`src/rtl/id_stage_pipe_if.sv`:
```
// IF -> ID -> EX bundle for id_stage_pipe: fetch input, regfile ports, EX/MEM writer info, ID/EX outputs.
interface id_stage_pipe_if #(
  parameter int unsigned DATA_W   = 32,
  parameter int unsigned REG_AW   = 5,
  parameter int unsigned STALL_CW = 16
);
  logic                if_valid_i;
  logic [DATA_W-1:0]   pc_i;
  logic [31:0]         inst_i;
  logic                id_ready_o;
  logic [REG_AW-1:0]   reg1_addr_o;
  logic [REG_AW-1:0]   reg2_addr_o;
  logic [DATA_W-1:0]   reg1_data_i;
  logic [DATA_W-1:0]   reg2_data_i;
  logic                ex_wreg_i;
  logic [REG_AW-1:0]   ex_wd_i;
  logic [DATA_W-1:0]   ex_wdata_i;
  logic                ex_is_load_i;
  logic                mem_wreg_i;
  logic [REG_AW-1:0]   mem_wd_i;
  logic [DATA_W-1:0]   mem_wdata_i;
  logic                flush_i;
  logic                ex_valid_o;
  logic                ex_ready_i;
  logic [7:0]          aluop_o;
  logic [2:0]          alusel_o;
  logic [REG_AW-1:0]   wd_o;
  logic                wreg_o;
  logic [DATA_W-1:0]   reg1_o;
  logic [DATA_W-1:0]   reg2_o;
  logic [DATA_W-1:0]   pc_o;
  logic                illegal_o;
  logic [STALL_CW-1:0] stall_cnt_o;

  modport master (
    output if_valid_i, pc_i, inst_i, reg1_data_i, reg2_data_i,
           ex_wreg_i, ex_wd_i, ex_wdata_i, ex_is_load_i,
           mem_wreg_i, mem_wd_i, mem_wdata_i, flush_i, ex_ready_i,
    input  id_ready_o, reg1_addr_o, reg2_addr_o, ex_valid_o,
           aluop_o, alusel_o, wd_o, wreg_o, reg1_o, reg2_o, pc_o,
           illegal_o, stall_cnt_o
  );

  modport slave (
    input  if_valid_i, pc_i, inst_i, reg1_data_i, reg2_data_i,
           ex_wreg_i, ex_wd_i, ex_wdata_i, ex_is_load_i,
           mem_wreg_i, mem_wd_i, mem_wdata_i, flush_i, ex_ready_i,
    output id_ready_o, reg1_addr_o, reg2_addr_o, ex_valid_o,
           aluop_o, alusel_o, wd_o, wreg_o, reg1_o, reg2_o, pc_o,
           illegal_o, stall_cnt_o
  );
endinterface

```
`src/rtl/id_stage_pipe.sv`:
```
// Pipelined MIPS decode stage with RAW hazard handling and a registered ID/EX stage.
// Define ID_FORWARD_EN to forward EX/MEM results and stall only on load-use.
module id_stage_pipe #(
  parameter int unsigned DATA_W   = 32,
  parameter int unsigned REG_AW   = 5,
  parameter int unsigned STALL_CW = 16
) (
  input logic          clk,
  input logic          rst_n,
  id_stage_pipe_if.slave bus
);

  localparam logic [5:0] OP_SPECIAL = 6'h00;
  localparam logic [5:0] OP_ANDI    = 6'h0C;
  localparam logic [5:0] OP_ORI     = 6'h0D;
  localparam logic [5:0] OP_XORI    = 6'h0E;
  localparam logic [5:0] OP_LUI     = 6'h0F;

  localparam logic [5:0] FN_SLL  = 6'h00;
  localparam logic [5:0] FN_SRL  = 6'h02;
  localparam logic [5:0] FN_SRA  = 6'h03;
  localparam logic [5:0] FN_ADDU = 6'h21;
  localparam logic [5:0] FN_SUBU = 6'h23;
  localparam logic [5:0] FN_AND  = 6'h24;
  localparam logic [5:0] FN_OR   = 6'h25;
  localparam logic [5:0] FN_XOR  = 6'h26;
  localparam logic [5:0] FN_NOR  = 6'h27;

  localparam logic [2:0] SEL_NOP   = 3'd0;
  localparam logic [2:0] SEL_LOGIC = 3'd1;
  localparam logic [2:0] SEL_SHIFT = 3'd2;
  localparam logic [2:0] SEL_ARITH = 3'd3;

  logic [5:0]        op, funct;
  logic [REG_AW-1:0] rs, rt, rd;
  logic [4:0]        sa;
  logic [15:0]       imm;

  assign op    = bus.inst_i[31:26];
  assign rs    = REG_AW'(bus.inst_i[25:21]);
  assign rt    = REG_AW'(bus.inst_i[20:16]);
  assign rd    = REG_AW'(bus.inst_i[15:11]);
  assign sa    = bus.inst_i[10:6];
  assign imm   = bus.inst_i[15:0];
  assign funct = bus.inst_i[5:0];

  logic [7:0]        dec_aluop;
  logic [2:0]        dec_alusel;
  logic [REG_AW-1:0] dec_wd;
  logic              dec_wreg, dec_illegal;
  logic              use1, use2, op1_is_sa, op2_is_imm;
  logic [DATA_W-1:0] imm_val;

  // Instruction decode
  always_comb begin
    dec_aluop   = 8'h00;
    dec_alusel  = SEL_NOP;
    dec_wd      = '0;
    dec_wreg    = 1'b0;
    dec_illegal = 1'b0;
    use1        = 1'b0;
    use2        = 1'b0;
    op1_is_sa   = 1'b0;
    op2_is_imm  = 1'b0;
    imm_val     = '0;
    case (op)
      OP_ORI, OP_ANDI, OP_XORI: begin
        dec_wd     = rt;
        dec_wreg   = 1'b1;
        dec_alusel = SEL_LOGIC;
        use1       = 1'b1;
        op2_is_imm = 1'b1;
        imm_val    = DATA_W'(imm);
        dec_aluop  = (op == OP_ORI) ? 8'h25 : ((op == OP_ANDI) ? 8'h24 : 8'h26);
      end
      OP_LUI: begin
        dec_wd     = rt;
        dec_wreg   = 1'b1;
        dec_alusel = SEL_LOGIC;
        dec_aluop  = 8'h25;
        op2_is_imm = 1'b1;
        imm_val    = DATA_W'({imm, 16'h0000});
      end
      OP_SPECIAL: begin
        dec_wd    = rd;
        dec_wreg  = 1'b1;
        dec_aluop = 8'(funct);
        case (funct)
          FN_AND, FN_OR, FN_XOR, FN_NOR: begin
            dec_alusel = SEL_LOGIC;
            use1       = 1'b1;
            use2       = 1'b1;
          end
          FN_ADDU, FN_SUBU: begin
            dec_alusel = SEL_ARITH;
            use1       = 1'b1;
            use2       = 1'b1;
          end
          FN_SLL, FN_SRL, FN_SRA: begin
            dec_alusel = SEL_SHIFT;
            use2       = 1'b1;
            op1_is_sa  = 1'b1;
          end
          default: begin
            dec_wd      = '0;
            dec_wreg    = 1'b0;
            dec_aluop   = 8'h00;
            dec_illegal = 1'b1;
          end
        endcase
      end
      default: dec_illegal = 1'b1;
    endcase
  end

  assign bus.reg1_addr_o = use1 ? rs : '0;
  assign bus.reg2_addr_o = use2 ? rt : '0;

  logic ex_hit1, ex_hit2, mem_hit1, mem_hit2;
  assign ex_hit1  = use1 && (rs != '0) && bus.ex_wreg_i  && (bus.ex_wd_i  == rs);
  assign ex_hit2  = use2 && (rt != '0) && bus.ex_wreg_i  && (bus.ex_wd_i  == rt);
  assign mem_hit1 = use1 && (rs != '0) && bus.mem_wreg_i && (bus.mem_wd_i == rs);
  assign mem_hit2 = use2 && (rt != '0) && bus.mem_wreg_i && (bus.mem_wd_i == rt);

  logic              stall;
  logic [DATA_W-1:0] src1_val, src2_val;

`ifdef ID_FORWARD_EN
  // Only a load still in EX has no value yet; everything else is forwarded
  assign stall    = bus.ex_is_load_i && (ex_hit1 || ex_hit2);
  assign src1_val = ex_hit1 ? bus.ex_wdata_i : (mem_hit1 ? bus.mem_wdata_i : bus.reg1_data_i);
  assign src2_val = ex_hit2 ? bus.ex_wdata_i : (mem_hit2 ? bus.mem_wdata_i : bus.reg2_data_i);
`else
  assign stall    = ex_hit1 || ex_hit2 || mem_hit1 || mem_hit2;
  assign src1_val = bus.reg1_data_i;
  assign src2_val = bus.reg2_data_i;

  logic unused_fwd;
  assign unused_fwd = ^{bus.ex_is_load_i, bus.ex_wdata_i, bus.mem_wdata_i};
`endif

  logic [DATA_W-1:0] op1, op2;
  assign op1 = op1_is_sa ? DATA_W'(sa) : (use1 ? src1_val : '0);
  assign op2 = op2_is_imm ? imm_val : (use2 ? src2_val : '0);

  logic ex_valid_q, advance, accept, cnt_inc;
  assign advance        = !ex_valid_q || bus.ex_ready_i;
  assign bus.id_ready_o = advance && !stall && !bus.flush_i;
  assign accept         = bus.if_valid_i && bus.id_ready_o;
  assign cnt_inc        = bus.if_valid_i && stall && !bus.flush_i;

  logic [7:0]          aluop_q;
  logic [2:0]          alusel_q;
  logic [REG_AW-1:0]   wd_q;
  logic                wreg_q, illegal_q;
  logic [DATA_W-1:0]   reg1_q, reg2_q, pc_q;
  logic [STALL_CW-1:0] stall_cnt_q;

  // ID/EX register and saturating stall counter
  always_ff @(posedge clk or negedge rst_n) begin
    if (!rst_n) begin
      ex_valid_q  <= 1'b0;
      aluop_q     <= '0;
      alusel_q    <= '0;
      wd_q        <= '0;
      wreg_q      <= 1'b0;
      reg1_q      <= '0;
      reg2_q      <= '0;
      pc_q        <= '0;
      illegal_q   <= 1'b0;
      stall_cnt_q <= '0;
    end else begin
      if (bus.flush_i) begin
        ex_valid_q <= 1'b0;
      end else if (advance) begin
        ex_valid_q <= accept;
        if (accept) begin
          aluop_q   <= dec_aluop;
          alusel_q  <= dec_alusel;
          wd_q      <= dec_wd;
          wreg_q    <= dec_wreg;
          reg1_q    <= op1;
          reg2_q    <= op2;
          pc_q      <= bus.pc_i;
          illegal_q <= dec_illegal;
        end
      end
      if (cnt_inc && (stall_cnt_q != '1)) begin
        stall_cnt_q <= stall_cnt_q + STALL_CW'(1);
      end
    end
  end

  assign bus.ex_valid_o  = ex_valid_q;
  assign bus.aluop_o     = aluop_q;
  assign bus.alusel_o    = alusel_q;
  assign bus.wd_o        = wd_q;
  assign bus.wreg_o      = wreg_q;
  assign bus.reg1_o      = reg1_q;
  assign bus.reg2_o      = reg2_q;
  assign bus.pc_o        = pc_q;
  assign bus.illegal_o   = illegal_q;
  assign bus.stall_cnt_o = stall_cnt_q;

endmodule

```
`src/flat_wrapper.sv`:
```
// flat-port wrapper written by rule: the top's interface ports become plain ports
module id_stage_pipe_flat 
#(
  parameter int unsigned DATA_W   = 32,
  parameter int unsigned REG_AW   = 5,
  parameter int unsigned STALL_CW = 16
)
  (clk, rst_n, bus_if_valid_i, bus_pc_i, bus_inst_i, bus_reg1_data_i, bus_reg2_data_i, bus_ex_wreg_i, bus_ex_wd_i, bus_ex_wdata_i, bus_ex_is_load_i, bus_mem_wreg_i, bus_mem_wd_i, bus_mem_wdata_i, bus_flush_i, bus_ex_ready_i, bus_id_ready_o, bus_reg1_addr_o, bus_reg2_addr_o, bus_ex_valid_o, bus_aluop_o, bus_alusel_o, bus_wd_o, bus_wreg_o, bus_reg1_o, bus_reg2_o, bus_pc_o, bus_illegal_o, bus_stall_cnt_o);
  id_stage_pipe_if #(.DATA_W(DATA_W), .REG_AW(REG_AW), .STALL_CW(STALL_CW)) bus_i ();
  input logic clk;
  input logic rst_n;
  input wire logic [$bits(bus_i.if_valid_i)-1:0] bus_if_valid_i;
  input wire logic [$bits(bus_i.pc_i)-1:0] bus_pc_i;
  input wire logic [$bits(bus_i.inst_i)-1:0] bus_inst_i;
  input wire logic [$bits(bus_i.reg1_data_i)-1:0] bus_reg1_data_i;
  input wire logic [$bits(bus_i.reg2_data_i)-1:0] bus_reg2_data_i;
  input wire logic [$bits(bus_i.ex_wreg_i)-1:0] bus_ex_wreg_i;
  input wire logic [$bits(bus_i.ex_wd_i)-1:0] bus_ex_wd_i;
  input wire logic [$bits(bus_i.ex_wdata_i)-1:0] bus_ex_wdata_i;
  input wire logic [$bits(bus_i.ex_is_load_i)-1:0] bus_ex_is_load_i;
  input wire logic [$bits(bus_i.mem_wreg_i)-1:0] bus_mem_wreg_i;
  input wire logic [$bits(bus_i.mem_wd_i)-1:0] bus_mem_wd_i;
  input wire logic [$bits(bus_i.mem_wdata_i)-1:0] bus_mem_wdata_i;
  input wire logic [$bits(bus_i.flush_i)-1:0] bus_flush_i;
  input wire logic [$bits(bus_i.ex_ready_i)-1:0] bus_ex_ready_i;
  output wire logic [$bits(bus_i.id_ready_o)-1:0] bus_id_ready_o;
  output wire logic [$bits(bus_i.reg1_addr_o)-1:0] bus_reg1_addr_o;
  output wire logic [$bits(bus_i.reg2_addr_o)-1:0] bus_reg2_addr_o;
  output wire logic [$bits(bus_i.ex_valid_o)-1:0] bus_ex_valid_o;
  output wire logic [$bits(bus_i.aluop_o)-1:0] bus_aluop_o;
  output wire logic [$bits(bus_i.alusel_o)-1:0] bus_alusel_o;
  output wire logic [$bits(bus_i.wd_o)-1:0] bus_wd_o;
  output wire logic [$bits(bus_i.wreg_o)-1:0] bus_wreg_o;
  output wire logic [$bits(bus_i.reg1_o)-1:0] bus_reg1_o;
  output wire logic [$bits(bus_i.reg2_o)-1:0] bus_reg2_o;
  output wire logic [$bits(bus_i.pc_o)-1:0] bus_pc_o;
  output wire logic [$bits(bus_i.illegal_o)-1:0] bus_illegal_o;
  output wire logic [$bits(bus_i.stall_cnt_o)-1:0] bus_stall_cnt_o;
  assign bus_i.if_valid_i = bus_if_valid_i;
  assign bus_i.pc_i = bus_pc_i;
  assign bus_i.inst_i = bus_inst_i;
  assign bus_i.reg1_data_i = bus_reg1_data_i;
  assign bus_i.reg2_data_i = bus_reg2_data_i;
  assign bus_i.ex_wreg_i = bus_ex_wreg_i;
  assign bus_i.ex_wd_i = bus_ex_wd_i;
  assign bus_i.ex_wdata_i = bus_ex_wdata_i;
  assign bus_i.ex_is_load_i = bus_ex_is_load_i;
  assign bus_i.mem_wreg_i = bus_mem_wreg_i;
  assign bus_i.mem_wd_i = bus_mem_wd_i;
  assign bus_i.mem_wdata_i = bus_mem_wdata_i;
  assign bus_i.flush_i = bus_flush_i;
  assign bus_i.ex_ready_i = bus_ex_ready_i;
  assign bus_id_ready_o = bus_i.id_ready_o;
  assign bus_reg1_addr_o = bus_i.reg1_addr_o;
  assign bus_reg2_addr_o = bus_i.reg2_addr_o;
  assign bus_ex_valid_o = bus_i.ex_valid_o;
  assign bus_aluop_o = bus_i.aluop_o;
  assign bus_alusel_o = bus_i.alusel_o;
  assign bus_wd_o = bus_i.wd_o;
  assign bus_wreg_o = bus_i.wreg_o;
  assign bus_reg1_o = bus_i.reg1_o;
  assign bus_reg2_o = bus_i.reg2_o;
  assign bus_pc_o = bus_i.pc_o;
  assign bus_illegal_o = bus_i.illegal_o;
  assign bus_stall_cnt_o = bus_i.stall_cnt_o;
  id_stage_pipe #(.DATA_W(DATA_W), .REG_AW(REG_AW), .STALL_CW(STALL_CW)) u_core (.clk(clk), .rst_n(rst_n), .bus(bus_i));
endmodule
```
`config.mk`:
```
export PLATFORM = asap7
export DESIGN_NAME = id_stage_pipe_flat
export DESIGN_NICKNAME = d
export VERILOG_FILES = /design/src/rtl/id_stage_pipe_if.sv /design/src/rtl/id_stage_pipe.sv /design/src/flat_wrapper.sv
export SDC_FILE = /design/constraint.sdc
export NUM_CORES = 1
export LEC_CHECK = 0
export BUFFER_PORTS_ARGS = -buffer_cell BUFx4_ASAP7_75t_R
export CAP_MARGIN = 20
export CORE_ASPECT_RATIO = 1.75
export CORE_MARGIN = 1.2
export CORE_UTILIZATION = 52
export CORNER = TC
export DETAILED_ROUTE_END_ITERATION = 10
export PLACE_DENSITY_LB_ADDON = 0.3
export SETUP_SLACK_MARGIN = 40.0
export SYNTH_ARGS = -nofsm -noshare
export SYNTH_HDL_FRONTEND = slang
export SYNTH_SLANG_ARGS = --single-unit
```
`constraint.sdc`:
```
# times in ps, capacitances in fF
create_clock -name clk -period 790 [get_ports clk]
set_input_delay 79 -clock clk [delete_from_list [all_inputs] [get_ports clk]]
set_output_delay 79 -clock clk [all_outputs]
set_load 3 [all_outputs]
```
==> results of run 1 <==
==> per-layer routing <==
layer  share of wire  vias to the layer above
M1                 -                     2736
M2              0.28                     3948
M3              0.48                      628
M4              0.16                      164
M5             0.079                        2
M6                 0                        0
M7                 0                        -
==> critical path, delay by kind of cell <==
kind	cells	cell delay, ps
and+or+nand+nor	3	105
AOI/OAI and AO/OA	4	242
buffers and inverters	2	92
==> synth_stat cells, types with 6 or more instances <==
library cell | count | share of area
OR3x1 | 16 | 0.015
AND2x2 | 49 | 0.047
AND3x1 | 35 | 0.033
OAI21x1 | 6 | 0.0076
AO21x1 | 64 | 0.061
BUFx2 | 40 | 0.032
OR2x2 | 8 | 0.0076
DFFASRHQNx1 | 125 | 0.52
OA21x2 | 50 | 0.056
AND4x1 | 6 | 0.0067
AO221x1 | 44 | 0.070
XNOR2x2 | 30 | 0.052
INVx1 | 131 | 0.062
==> path summary, 6_finish.rpt <==
kind	from	to	slack (ps)	depth (start not counted)
worst max register to register	u_core.bus.stall_cnt_o[0]$_DFFE_PN0P_	u_core.bus.stall_cnt_o[13]$_DFFE_PN0P_	393	7
worst min-delay path	bus_flush_i	u_core.bus.ex_valid_o$_DFFE_PN0P_	11	2
min in group asynchronous	rst_n	u_core.bus.stall_cnt_o[4]$_DFFE_PN0P_	17	1
worst max-delay path	bus_inst_i[26]	u_core.bus.alusel_o[1]$_DFFE_PN0P_	317	9
max in group asynchronous	rst_n	u_core.bus.pc_o[11]$_DFFE_PN0P_	598	2
worst min register to register	u_core.bus.illegal_o$_DFFE_PN0P_	u_core.bus.illegal_o$_DFFE_PN0P_	59	1
==> power by group <==
group	total, mW	internal, mW	switching [mW]	leakage [nW]
logic	0.145	0.0756	0.0694	79.0
registers	0.170	0.164	0.00618	20.5
clock network	0.209	0.136	0.0726	7.90
total	0.523	0.375	0.148	107
==> cells by family (layout without fill, tap and decap cells) <==
family | Yosys count | after routing | synth area share
buffers and inverters | 174 | 448 | 0.0971
AOI/OAI and AO/OA | 170 | 170 | 0.203
and+or+nand+nor | 131 | 131 | 0.128
DFF | 125 | 125 | 0.516
xor gates and xnor gates | 31 | 31 | 0.0542
other | 2 | 130 | 0.000953
==> state kept, by name, indices dropped and copies added, names as in the netlist, 2 cells and up <==
register / cells
u_core.bus.pc_o: 32
u_core.bus.reg1_o: 32
u_core.bus.reg2_o: 32
u_core.bus.stall_cnt_o: 16
u_core.bus.wd_o: 5
u_core.bus.aluop_o: 3
u_core.bus.alusel_o: 2
==> metrics by stage <==
stage / hold WS [ps] / instances / setup slack (ps)
after global routing: 6.16 / 1163 / 305
after global placement: 58.0 / 1132 / 253
after floorplan: 54.9 / 761 / 447
after detailed placement: 58.6 / 1132 / 250
final: 11.3 / 1163 / 317
after CTS: 8.68 / 1163 / 331
==> layout make-up <==
class / instances / area (um^2)
tie cells: 130 / 5.69
well taps: 128 / 3.73
clock inverters: 2 / 0.160
clock buffers: 29 / 5.31
inverters: 131 / 5.73
repair buffers: 286 / 29.3
multi-input cells: 332 / 35.4
flip-flops and latches: 125 / 47.4
fillers: 867 / 39.9
==> impl_metrics.csv, run 1 <==
group,metric,value,unit
synth,yosysSeqAreaShare,0.516,
worst_setup_path,critPathLaunchType,"input port",
grt,grt_max_degree,71,
cts,cts_tree,"built",
cts,ctsRootBufferMaster,"BUFx4",
route,wirelength_m2,687,um
cells_and_area,drive_gt1_frac,0.443,
grt,grt_usage,0.120,
route,drt_iter0_markers,270,
synth,ys_warn_count,1,
cts,clk_pin_slew,14,ps
route,drc_errors,0,
floorplanning,die_h,20.0,um
grt,grt_pass1_wl,3760,um
power,powerDensity,3950,nW/um^2
grt,gr-usage-m4,0.0753,
place,io_buffers,281,
power,vdd_ir_drop_max,2.10,mV
sta,fin_crit_sh,0.599,
cells_and_area,final_cell_mix,"BUFx4, INVx1, DFFASRHQNx1, TIEHIx1, AO21x1",
synth,postSynthAreaPerCell,0.145,um^2
cts,htreeDepth,4,
route,drtPass1Iterations,4,
power,p_leak,107,nW
cts,cts_resized,0,
cts,clock_path_buffers,2,
floorplanning,start_util,0.532,
cells_and_area,area_delta_synth_final,44.6,%
cells_and_area,final_common_cell,"BUFx4",
cells_and_area,final_area,133,um^2
synth,post_synth_num_cell_types,26,
place,place_congestion,0.579,
sta,slew_headroom,0.251,
floorplanning,die_w,12.4,um
synth,synthArstFlopShare,1.00,
outcome,status,"finished clean",
grt,grt.overflow.total,0,
synth,syn_inst,633,
sta,fin_crit,473,ps
cells_and_area,fin_nets,1233,
grt,grt_busiest_layer,"M3",
worst_hold_path,hp-class,"in -> reg",
power,total_power,523,uW
worst_setup_path,path_cells,"BUFx4 -> OR4x1 -> NOR2x1 -> OA21x2 -> AND2x2 -> AOI221x1 -> BUFx10 -> OA211x2 -> AO21x1",
floorplanning,io_pins,352,
sta,finClkSkew,5.04,ps
grt,use_m2,0.216,
synth,ys_ff_latch,125,
worst_setup_path,worstPathArrival,543,ps
route,wl,2470,um
route,ant_nets,0,
route,via_count,7478,
worst_setup_path,crit_type,"in -> reg",
place,dpl_cell_area,127,um^2
sta,fmax,2110,MHz
cells_and_area,fin_util,0.769,
sta,setup_viol,0,
grt,grt_pass1_vias,7252,
cells_and_area,diodes,0,
synth,ys_dominant_reg_cell,"DFFASRHQNx1",
place,dp_hpwl,1890,um
floorplanning,rows,64,
flow_run,max_cap_viol_count,0,
worst_setup_path,crit_slowest_cell,"OA21x2",
sta,tns,0,ps
cts,cts_setup_buffers,0,
route,wire_per_inst,2.12,um
cts,postCtsHoldBufs,0,
cts,clock_sinks,125,
sta,hold_viol_final,0,
cts,worstSkewPairLatency,83,ps
cts,cts_made_buffers,17,
worst_setup_path,slowest_delay,86,ps
grt,grt_util_m3,0.237,
route,dr_wl_m3,1190,um
floorplanning,core_area,173,um^2
sta,drv_slew,0,
floorplanning,dieArea,248,um^2
worst_setup_path,end_kind,"flop",
route,vias_per_cell,6.43,
worst_setup_path,critPathRequiredTime,860,ps
worst_setup_path,path_max_fanout,64,
sta,rsz0062_at_grt,"false",
sta,tightest_slew,240,ps
route,m4_length,398,um
synth,synth_area,91.8,um^2
(Power assumes the default switching activity.)
==> inputs of run 2 (changes only) <==
--- a/config.mk
+++ b/config.mk
@@ -5,11 +5,12 @@
 export SDC_FILE = /design/constraint.sdc
 export NUM_CORES = 1
 export LEC_CHECK = 0
+export ABC_AREA = 1
 export BUFFER_PORTS_ARGS = -buffer_cell BUFx4_ASAP7_75t_R
 export CAP_MARGIN = 20
 export CORE_ASPECT_RATIO = 1.75
 export CORE_MARGIN = 1.2
-export CORE_UTILIZATION = 52
+export CORE_UTILIZATION = 47
 export CORNER = TC
 export DETAILED_ROUTE_END_ITERATION = 10
 export PLACE_DENSITY_LB_ADDON = 0.3
==> constraint.sdc (replaced) <==
# times in ps, capacitances in fF
create_clock -name clk -period 380 [get_ports clk]
set_input_delay 38 -clock clk [delete_from_list [all_inputs] [get_ports clk]]
set_output_delay 38 -clock clk [all_outputs]
set_load 3 [all_outputs]
==> impl_metrics.csv, run 2 <==
group,metric,value,unit
worst_setup_path,path_max_fanout,5,
place,place_congestion,0.566,
floorplanning,start_util,0.480,
floorplanning,dieArea,363,um^2
power,swShare,0.337,
route,drc_errors,0,
worst_hold_path,hp-class,"in -> reg",
worst_setup_path,critPathLaunchType,"flop",
sta,drv_slew,0,
cells_and_area,fin_nets,1599,
route,vias_per_cell,6.26,
sta,fmax,3060,MHz
synth,syn_inst,946,
sta,setup_viol,0,
floorplanning,die_h,24.3,um
sta,fin_crit,327,ps
sta,tightest_slew,196,ps
route,drtPass1Iterations,4,
cts,cts_made_buffers,17,
worst_setup_path,crit_type,"reg -> reg",
cells_and_area,fill_cells,1402,
cells_and_area,diodes,0,
sta,slew_headroom,0.388,
sta,hold_viol_final,0,
synth,ys_ff_latch,125,
power,powerDensity,8190,nW/um^2
power,total_power,1.45,mW
worst_setup_path,rr_worst_depth,8,
synth,yosys.area.top_type,"DFFASRHQNx1",
worst_setup_path,reg2reg_from,"u_core.bus.stall_cnt_o[3]$_DFFE_PN0P_",
synth,yosysSeqAreaShare,0.367,
sta,hold_ws,3.97,ps
power,p_switching,488,uW
cells_and_area,final_common_cell,"BUFx4",
cells_and_area,final_cell_mix,"BUFx4, INVx1, NOR2x1",
synth,post_synth_num_cell_types,29,
synth,postSynthAreaPerCell,0.137,um^2
grt,grt_max_degree,77,
power,vdd_ir_drop_max,3.62,mV
floorplanning,rows,80,
worst_hold_path,hold_end,"u_core.bus.ex_valid_o$_DFFE_PN0P_",
synth,ys_warn_count,1,
grt,grt_pass1_wl,5120,um
power,pwr-share-clk,0.379,
sta,final.setup.worst_slack,52.8,ps
worst_setup_path,r2r_end,"u_core.bus.stall_cnt_o[0]$_DFFE_PN0P_",
floorplanning,die_w,14.9,um
sta,tns,0,ps
worst_setup_path,worstPathArrival,384,ps
floorplanning,io_pins,352,
cts,cts_tree,"built",
worst_hold_path,min_path_cells,4,
grt,grt_pass1_vias,9342,
flow_run,max_cap_viol_count,0,
worst_setup_path,end_kind,"flop",
synth,yosys.area.top_type_share,0.367,
synth,synthTopCellsByCount,"INVx1, NOR2x1, DFFASRHQNx1",
synth,yosysMostFrequentCell,"INVx1",
synth,synthArstFlopShare,1.00,
sta,finClkSkew,5.78,ps
cells_and_area,final_area,177,um^2
place,place_inst,1482,
route,ant_nets,0,
cells_and_area,fin_util,0.657,
outcome,status,"finished clean",
power,p_comb_frac,0.335,
cts,clock_path_buffers,2,
place,placement.setup.worst_slack,32.1,ps
floorplanning,core_area,269,um^2
cts,clock_sinks,125,
synth,synth.area.top_cells,"DFFASRHQNx1, NOR3x1, AOI21x1, NOR2x1, INVx1",
synth,synth_area,129,um^2
worst_hold_path,worstHoldStart,"bus_ex_ready_i",
cells_and_area,final_cell_count_no_fill,1562,
cts,clk_pin_slew,12,ps
cts,htreeDepth,4,
sta,fin_crit_sh,0.861,
grt,grt.overflow.total,0,
power,pwr-share-seq,0.285,
worst_setup_path,r2r_slack,53,ps
route,wire_per_inst,2.14,um
worst_setup_path,critPathRequiredTime,436,ps
route,wirelength_m2,1080,um
power,p_leak,135,nW
route,via_count,9779,
route,dr_wl_m3,1690,um
cts,worstSkewPairLatency,78,ps
route,wl,3340,um
sta,rsz0062_at_grt,"false",
route,m4_length,430,um
cells_and_area,area_delta_synth_final,37.0,%
cts,ctsRootBufferMaster,"BUFx8",
place,dp_hpwl,2550,um
power,p_int,961,uW
place,dpl_cell_area,166,um^2
grt,grt_usage,0.113,
synth,ys_dominant_reg_cell,"DFFASRHQNx1",
place,io_buffers,281,
cells_and_area,drive_gt1_frac,0.330,
route,drt_iter0_markers,102,
==> run 2: cell count changes after synthesis, moves of 21 or more <==
| cell | delta |
|---|---|
| AND3x1 | -28 |
| AO21x1 | -52 |
| AO221x1 | -44 |
| AO22x1 | +21 |
| AO32x1 | +22 |
| AOI21x1 | +115 |
| INVx1 | +35 |
| NAND2x1 | +55 |
| NOR2x1 | +135 |
| NOR3x1 | +114 |
| OA21x2 | -47 |
| XNOR2x2 | -24 |
==> run 2: what timing repair did <==
item,in CTS,in global routing
endpoints found under the setup margin,10,15
endpoints found under the hold margin,87,7
gates cloned,1,0
hold buffers,35,1
pin swaps,1,2
setup buffers,1,10
resized for setup,3,1
==> run 2: cell type report <==
cell class	count	area [um^2]	share of cell area
inverters	166	7.30	0.0413
clock inverters	11	0.991	0.00560
tie cells	130	5.69	0.0321
clock buffers	21	6.07	0.0343
repair buffers	360	36.1	0.204
flip-flops and latches	125	47.4	0.268
multi-input cells	589	68.8	0.388
well taps	160	4.67	0.0264
==> run 2: how the worst max path moves through the flow <==
stage                                               start                                     to  slack [ps]  cells past startpoint
global route        u_core.bus.stall_cnt_o[3]$_DFFE_PN0P_  u_core.bus.stall_cnt_o[0]$_DFFE_PN0P_          42                      8
detailed placement                         bus_inst_i[30]       u_core.bus.reg2_o[7]$_DFFE_PN0P_          32                     12
floorplan           u_core.bus.stall_cnt_o[0]$_DFFE_PN0P_  u_core.bus.stall_cnt_o[0]$_DFFE_PN0P_          44                      8
finish              u_core.bus.stall_cnt_o[3]$_DFFE_PN0P_  u_core.bus.stall_cnt_o[0]$_DFFE_PN0P_          53                      8
global placement                           bus_inst_i[30]                         bus_id_ready_o          34                     11
CTS                 u_core.bus.stall_cnt_o[4]$_DFFE_PN0P_  u_core.bus.stall_cnt_o[0]$_DFFE_PN0P_          36                      8
==> run 2: cell families after synthesis <==
kind of cell | after synthesis | synth area share
DFF | 125 | 0.367
AOI/OAI and AO/OA | 198 | 0.179
and+or+nand+nor | 371 | 0.326
buffers and inverters | 230 | 0.102
xor gates and xnor gates | 20 | 0.0248
other | 2 | 0.000677
==> run 2: critical path: stages (launching register included) <==
cell and delay [ps]:
DFFASRHQNx1 70, NOR2x1 30, NAND3x2 27, NOR3x1 25, NAND3x2 37, NOR2x1 28
NAND2x1 28, NAND2x2 21, XOR2x2 38
==> run 2: per-layer routing <==
metal	vias to the layer above	global-route usage	part of all wire
M1	3771	-	-
M2	5246	0.222	0.32
M3	638	0.233	0.51
M4	122	0.0614	0.13
M5	2	0.0357	0.043
M6	0	0	0
M7	-	0	0
==> run 2: power by group through the flow <==
stage | clock network [mW] | registers (mW) | logic (mW)
after floorplan | 0 | 0.418 | 0.297
after global placement | 0 | 0.419 | 0.473
after detailed placement | 0 | 0.420 | 0.477
after CTS | 0.556 | 0.414 | 0.486
after global routing | 0.570 | 0.416 | 0.510
final | 0.550 | 0.414 | 0.486
==> inputs of run 3 (changes only) <==
--- a/config.mk
+++ b/config.mk
@@ -6,7 +6,7 @@
 export NUM_CORES = 1
 export LEC_CHECK = 0
 export ABC_AREA = 1
-export BUFFER_PORTS_ARGS = -buffer_cell BUFx4_ASAP7_75t_R
+export BUFFER_PORTS_ARGS = -buffer_cell BUFx2_ASAP7_75t_R
 export CAP_MARGIN = 20
 export CORE_ASPECT_RATIO = 1.75
 export CORE_MARGIN = 1.2
==> impl_metrics.csv, run 3 (synthesis results as in run 2) <==
group,metric,value,unit
cells_and_area,final_cell_mix,"BUFx2, INVx1, NOR2x1",
cts,cts_tree,"built",
cts,cts_made_buffers,17,
cts,clock_path_buffers,2,
worst_setup_path,end_kind,"flop",
place,dpl_cell_area,158,um^2
floorplanning,start_util,0.480,
power,vdd_ir_drop_max,3.40,mV
cts,clock_sinks,125,
sta,tightest_slew,254,ps
route,drc_errors,0,
sta,finClkSkew,6.91,ps
route,drt_iter0_markers,119,
floorplanning,io_pins,352,
cells_and_area,diodes,0,
cells_and_area,final_area,171,um^2
worst_setup_path,path_cells,"NOR2x1 -> NAND3x1 -> NOR3x1 -> NAND3x2 -> NOR2x1 -> NAND2x1 -> NAND2x2 -> XOR2x2",
grt,grt_pass1_vias,9638,
worst_setup_path,cp_common_cell,"NOR2x1",
worst_setup_path,reg2reg_from,"u_core.bus.stall_cnt_o[3]$_DFFE_PN0P_",
grt,grt_pass1_wl,5250,um
floorplanning,dieArea,363,um^2
place,place_congestion,0.563,
worst_hold_path,min_path_cells,4,
power,p_leak,122,nW
sta,slew_headroom,0.206,
worst_hold_path,hp-class,"in -> reg",
worst_setup_path,critPathRequiredTime,436,ps
grt,grt.overflow.total,0,
route,drtPass1Iterations,4,
sta,fin_crit,327,ps
worst_hold_path,worstHoldStart,"bus_reg2_data_i[15]",
grt,grt_max_degree,72,
sta,fin_crit_sh,0.862,
worst_setup_path,slowest_delay,70,ps
sta,setup_viol,0,
worst_setup_path,crit_slowest_cell,"DFFASRHQNx1",
cts,clk_pin_slew,13,ps
worst_setup_path,worstPathArrival,384,ps
floorplanning,rows,80,
cts,htreeDepth,4,
cts,ctsRootBufferMaster,"BUFx8",
route,vias_per_cell,6.31,
worst_hold_path,hold_end,"u_core.bus.reg2_o[15]$_DFFE_PN0P_",
cells_and_area,drive_gt1_frac,0.348,
worst_setup_path,r2r_slack,53,ps
sta,fmax,3050,MHz
outcome,status,"finished clean",
sta,tns,0,ps
route,wire_per_inst,2.12,um
route,via_count,10100,
flow_run,max_cap_viol_count,0,
cells_and_area,final_common_cell,"BUFx2",
sta,hold_viol_final,0,
sta,hold_ws,2.76,ps
route,ant_nets,0,
cells_and_area,area_delta_synth_final,32.7,%
worst_setup_path,crit_type,"reg -> reg",
place,dp_hpwl,2560,um
worst_setup_path,rr_worst_depth,8,
floorplanning,die_h,24.3,um
route,wl,3400,um
worst_setup_path,critPathLaunchType,"flop",
cells_and_area,fin_nets,1641,
sta,rsz0062_at_grt,"false",
floorplanning,core_area,269,um^2
cts,worstSkewPairLatency,79,ps
worst_setup_path,r2r_end,"u_core.bus.stall_cnt_o[0]$_DFFE_PN0P_",
power,powerDensity,8170,nW/um^2
grt,grt_usage,0.114,
worst_setup_path,path_max_fanout,5,
place,io_buffers,281,
floorplanning,die_w,14.9,um
sta,drv_slew,0,
## run 3: cell types whose count changed in the layout (fill, tap and decap cells not counted), sizes merged
cell,change
BUF,+42
## run 3: metrics by stage
stage	power (mW)	instances	utilization	worst slack (ps)
floorplan	0.715	1074	-	44.4
global placement	0.843	1481	0.585	42.4
detailed placement	0.847	1481	0.585	39.4
CTS	1.41	1600	0.635	41.8
global route	1.44	1604	0.636	39.8
finish	1.40	1604	0.636	52.5
## run 3: layout make-up
cell class,count,area [um^2]
fill,1396,98.0
multi-input combinational,589,68.5
sequential,125,47.4
timing repair buffer,402,30.9
inverter,166,7.30
clock buffer,21,5.96
tie,130,5.69
tap,160,4.67
clock inverter,11,1.01
## run 3: timing repair
action / in CTS / in global routing
gates cloned: 1 / 0
hold endpoints to repair: 96 / 1
hold buffers: 82 / 1
setup buffers: 4 / 3
setup endpoints to repair: 2 / 4
gates resized for setup: 1 / 0
pin swaps: 0 / 1
## run 3: worst max-delay path by stage
stage                     depth (start not counted)                             startpoint                               endpoint  slack (ps)
after floorplan                                   8  u_core.bus.stall_cnt_o[0]$_DFFE_PN0P_  u_core.bus.stall_cnt_o[0]$_DFFE_PN0P_          44
after global placement                           11                         bus_inst_i[30]                         bus_id_ready_o          42
after detailed placement                         12                         bus_inst_i[30]       u_core.bus.reg2_o[7]$_DFFE_PN0P_          39
after CTS                                         8  u_core.bus.stall_cnt_o[3]$_DFFE_PN0P_  u_core.bus.stall_cnt_o[0]$_DFFE_PN0P_          42
after global routing                              8  u_core.bus.stall_cnt_o[3]$_DFFE_PN0P_  u_core.bus.stall_cnt_o[0]$_DFFE_PN0P_          40
final                                             8  u_core.bus.stall_cnt_o[3]$_DFFE_PN0P_  u_core.bus.stall_cnt_o[0]$_DFFE_PN0P_          53
## run 3: worst max-delay path: cells and delay by family (launching register included)
kind                      cells  cell delay (ps)
and+or+nand+nor               7              196
DFF                           1               70
xor gates and xnor gates      1               38
## run 3: per-layer routing
layer  global-route usage  vias to the layer above  routed length (um)
M1                      -                     3858                   -
M2                  0.226                     5430                1110
M3                  0.238                      694                1700
M4                 0.0599                      134                 436
M5                 0.0346                        0                 146
M6                      0                        0                   0
M7                      0                        -                   0
## run 3: where the power goes
group | leakage [nW] | switching, mW | internal [mW] | total [mW]
Clock | 10.5 | 0.200 | 0.344 | 0.544
Combinational | 88.7 | 0.274 | 0.168 | 0.442
Sequential | 22.5 | 0.0169 | 0.397 | 0.414
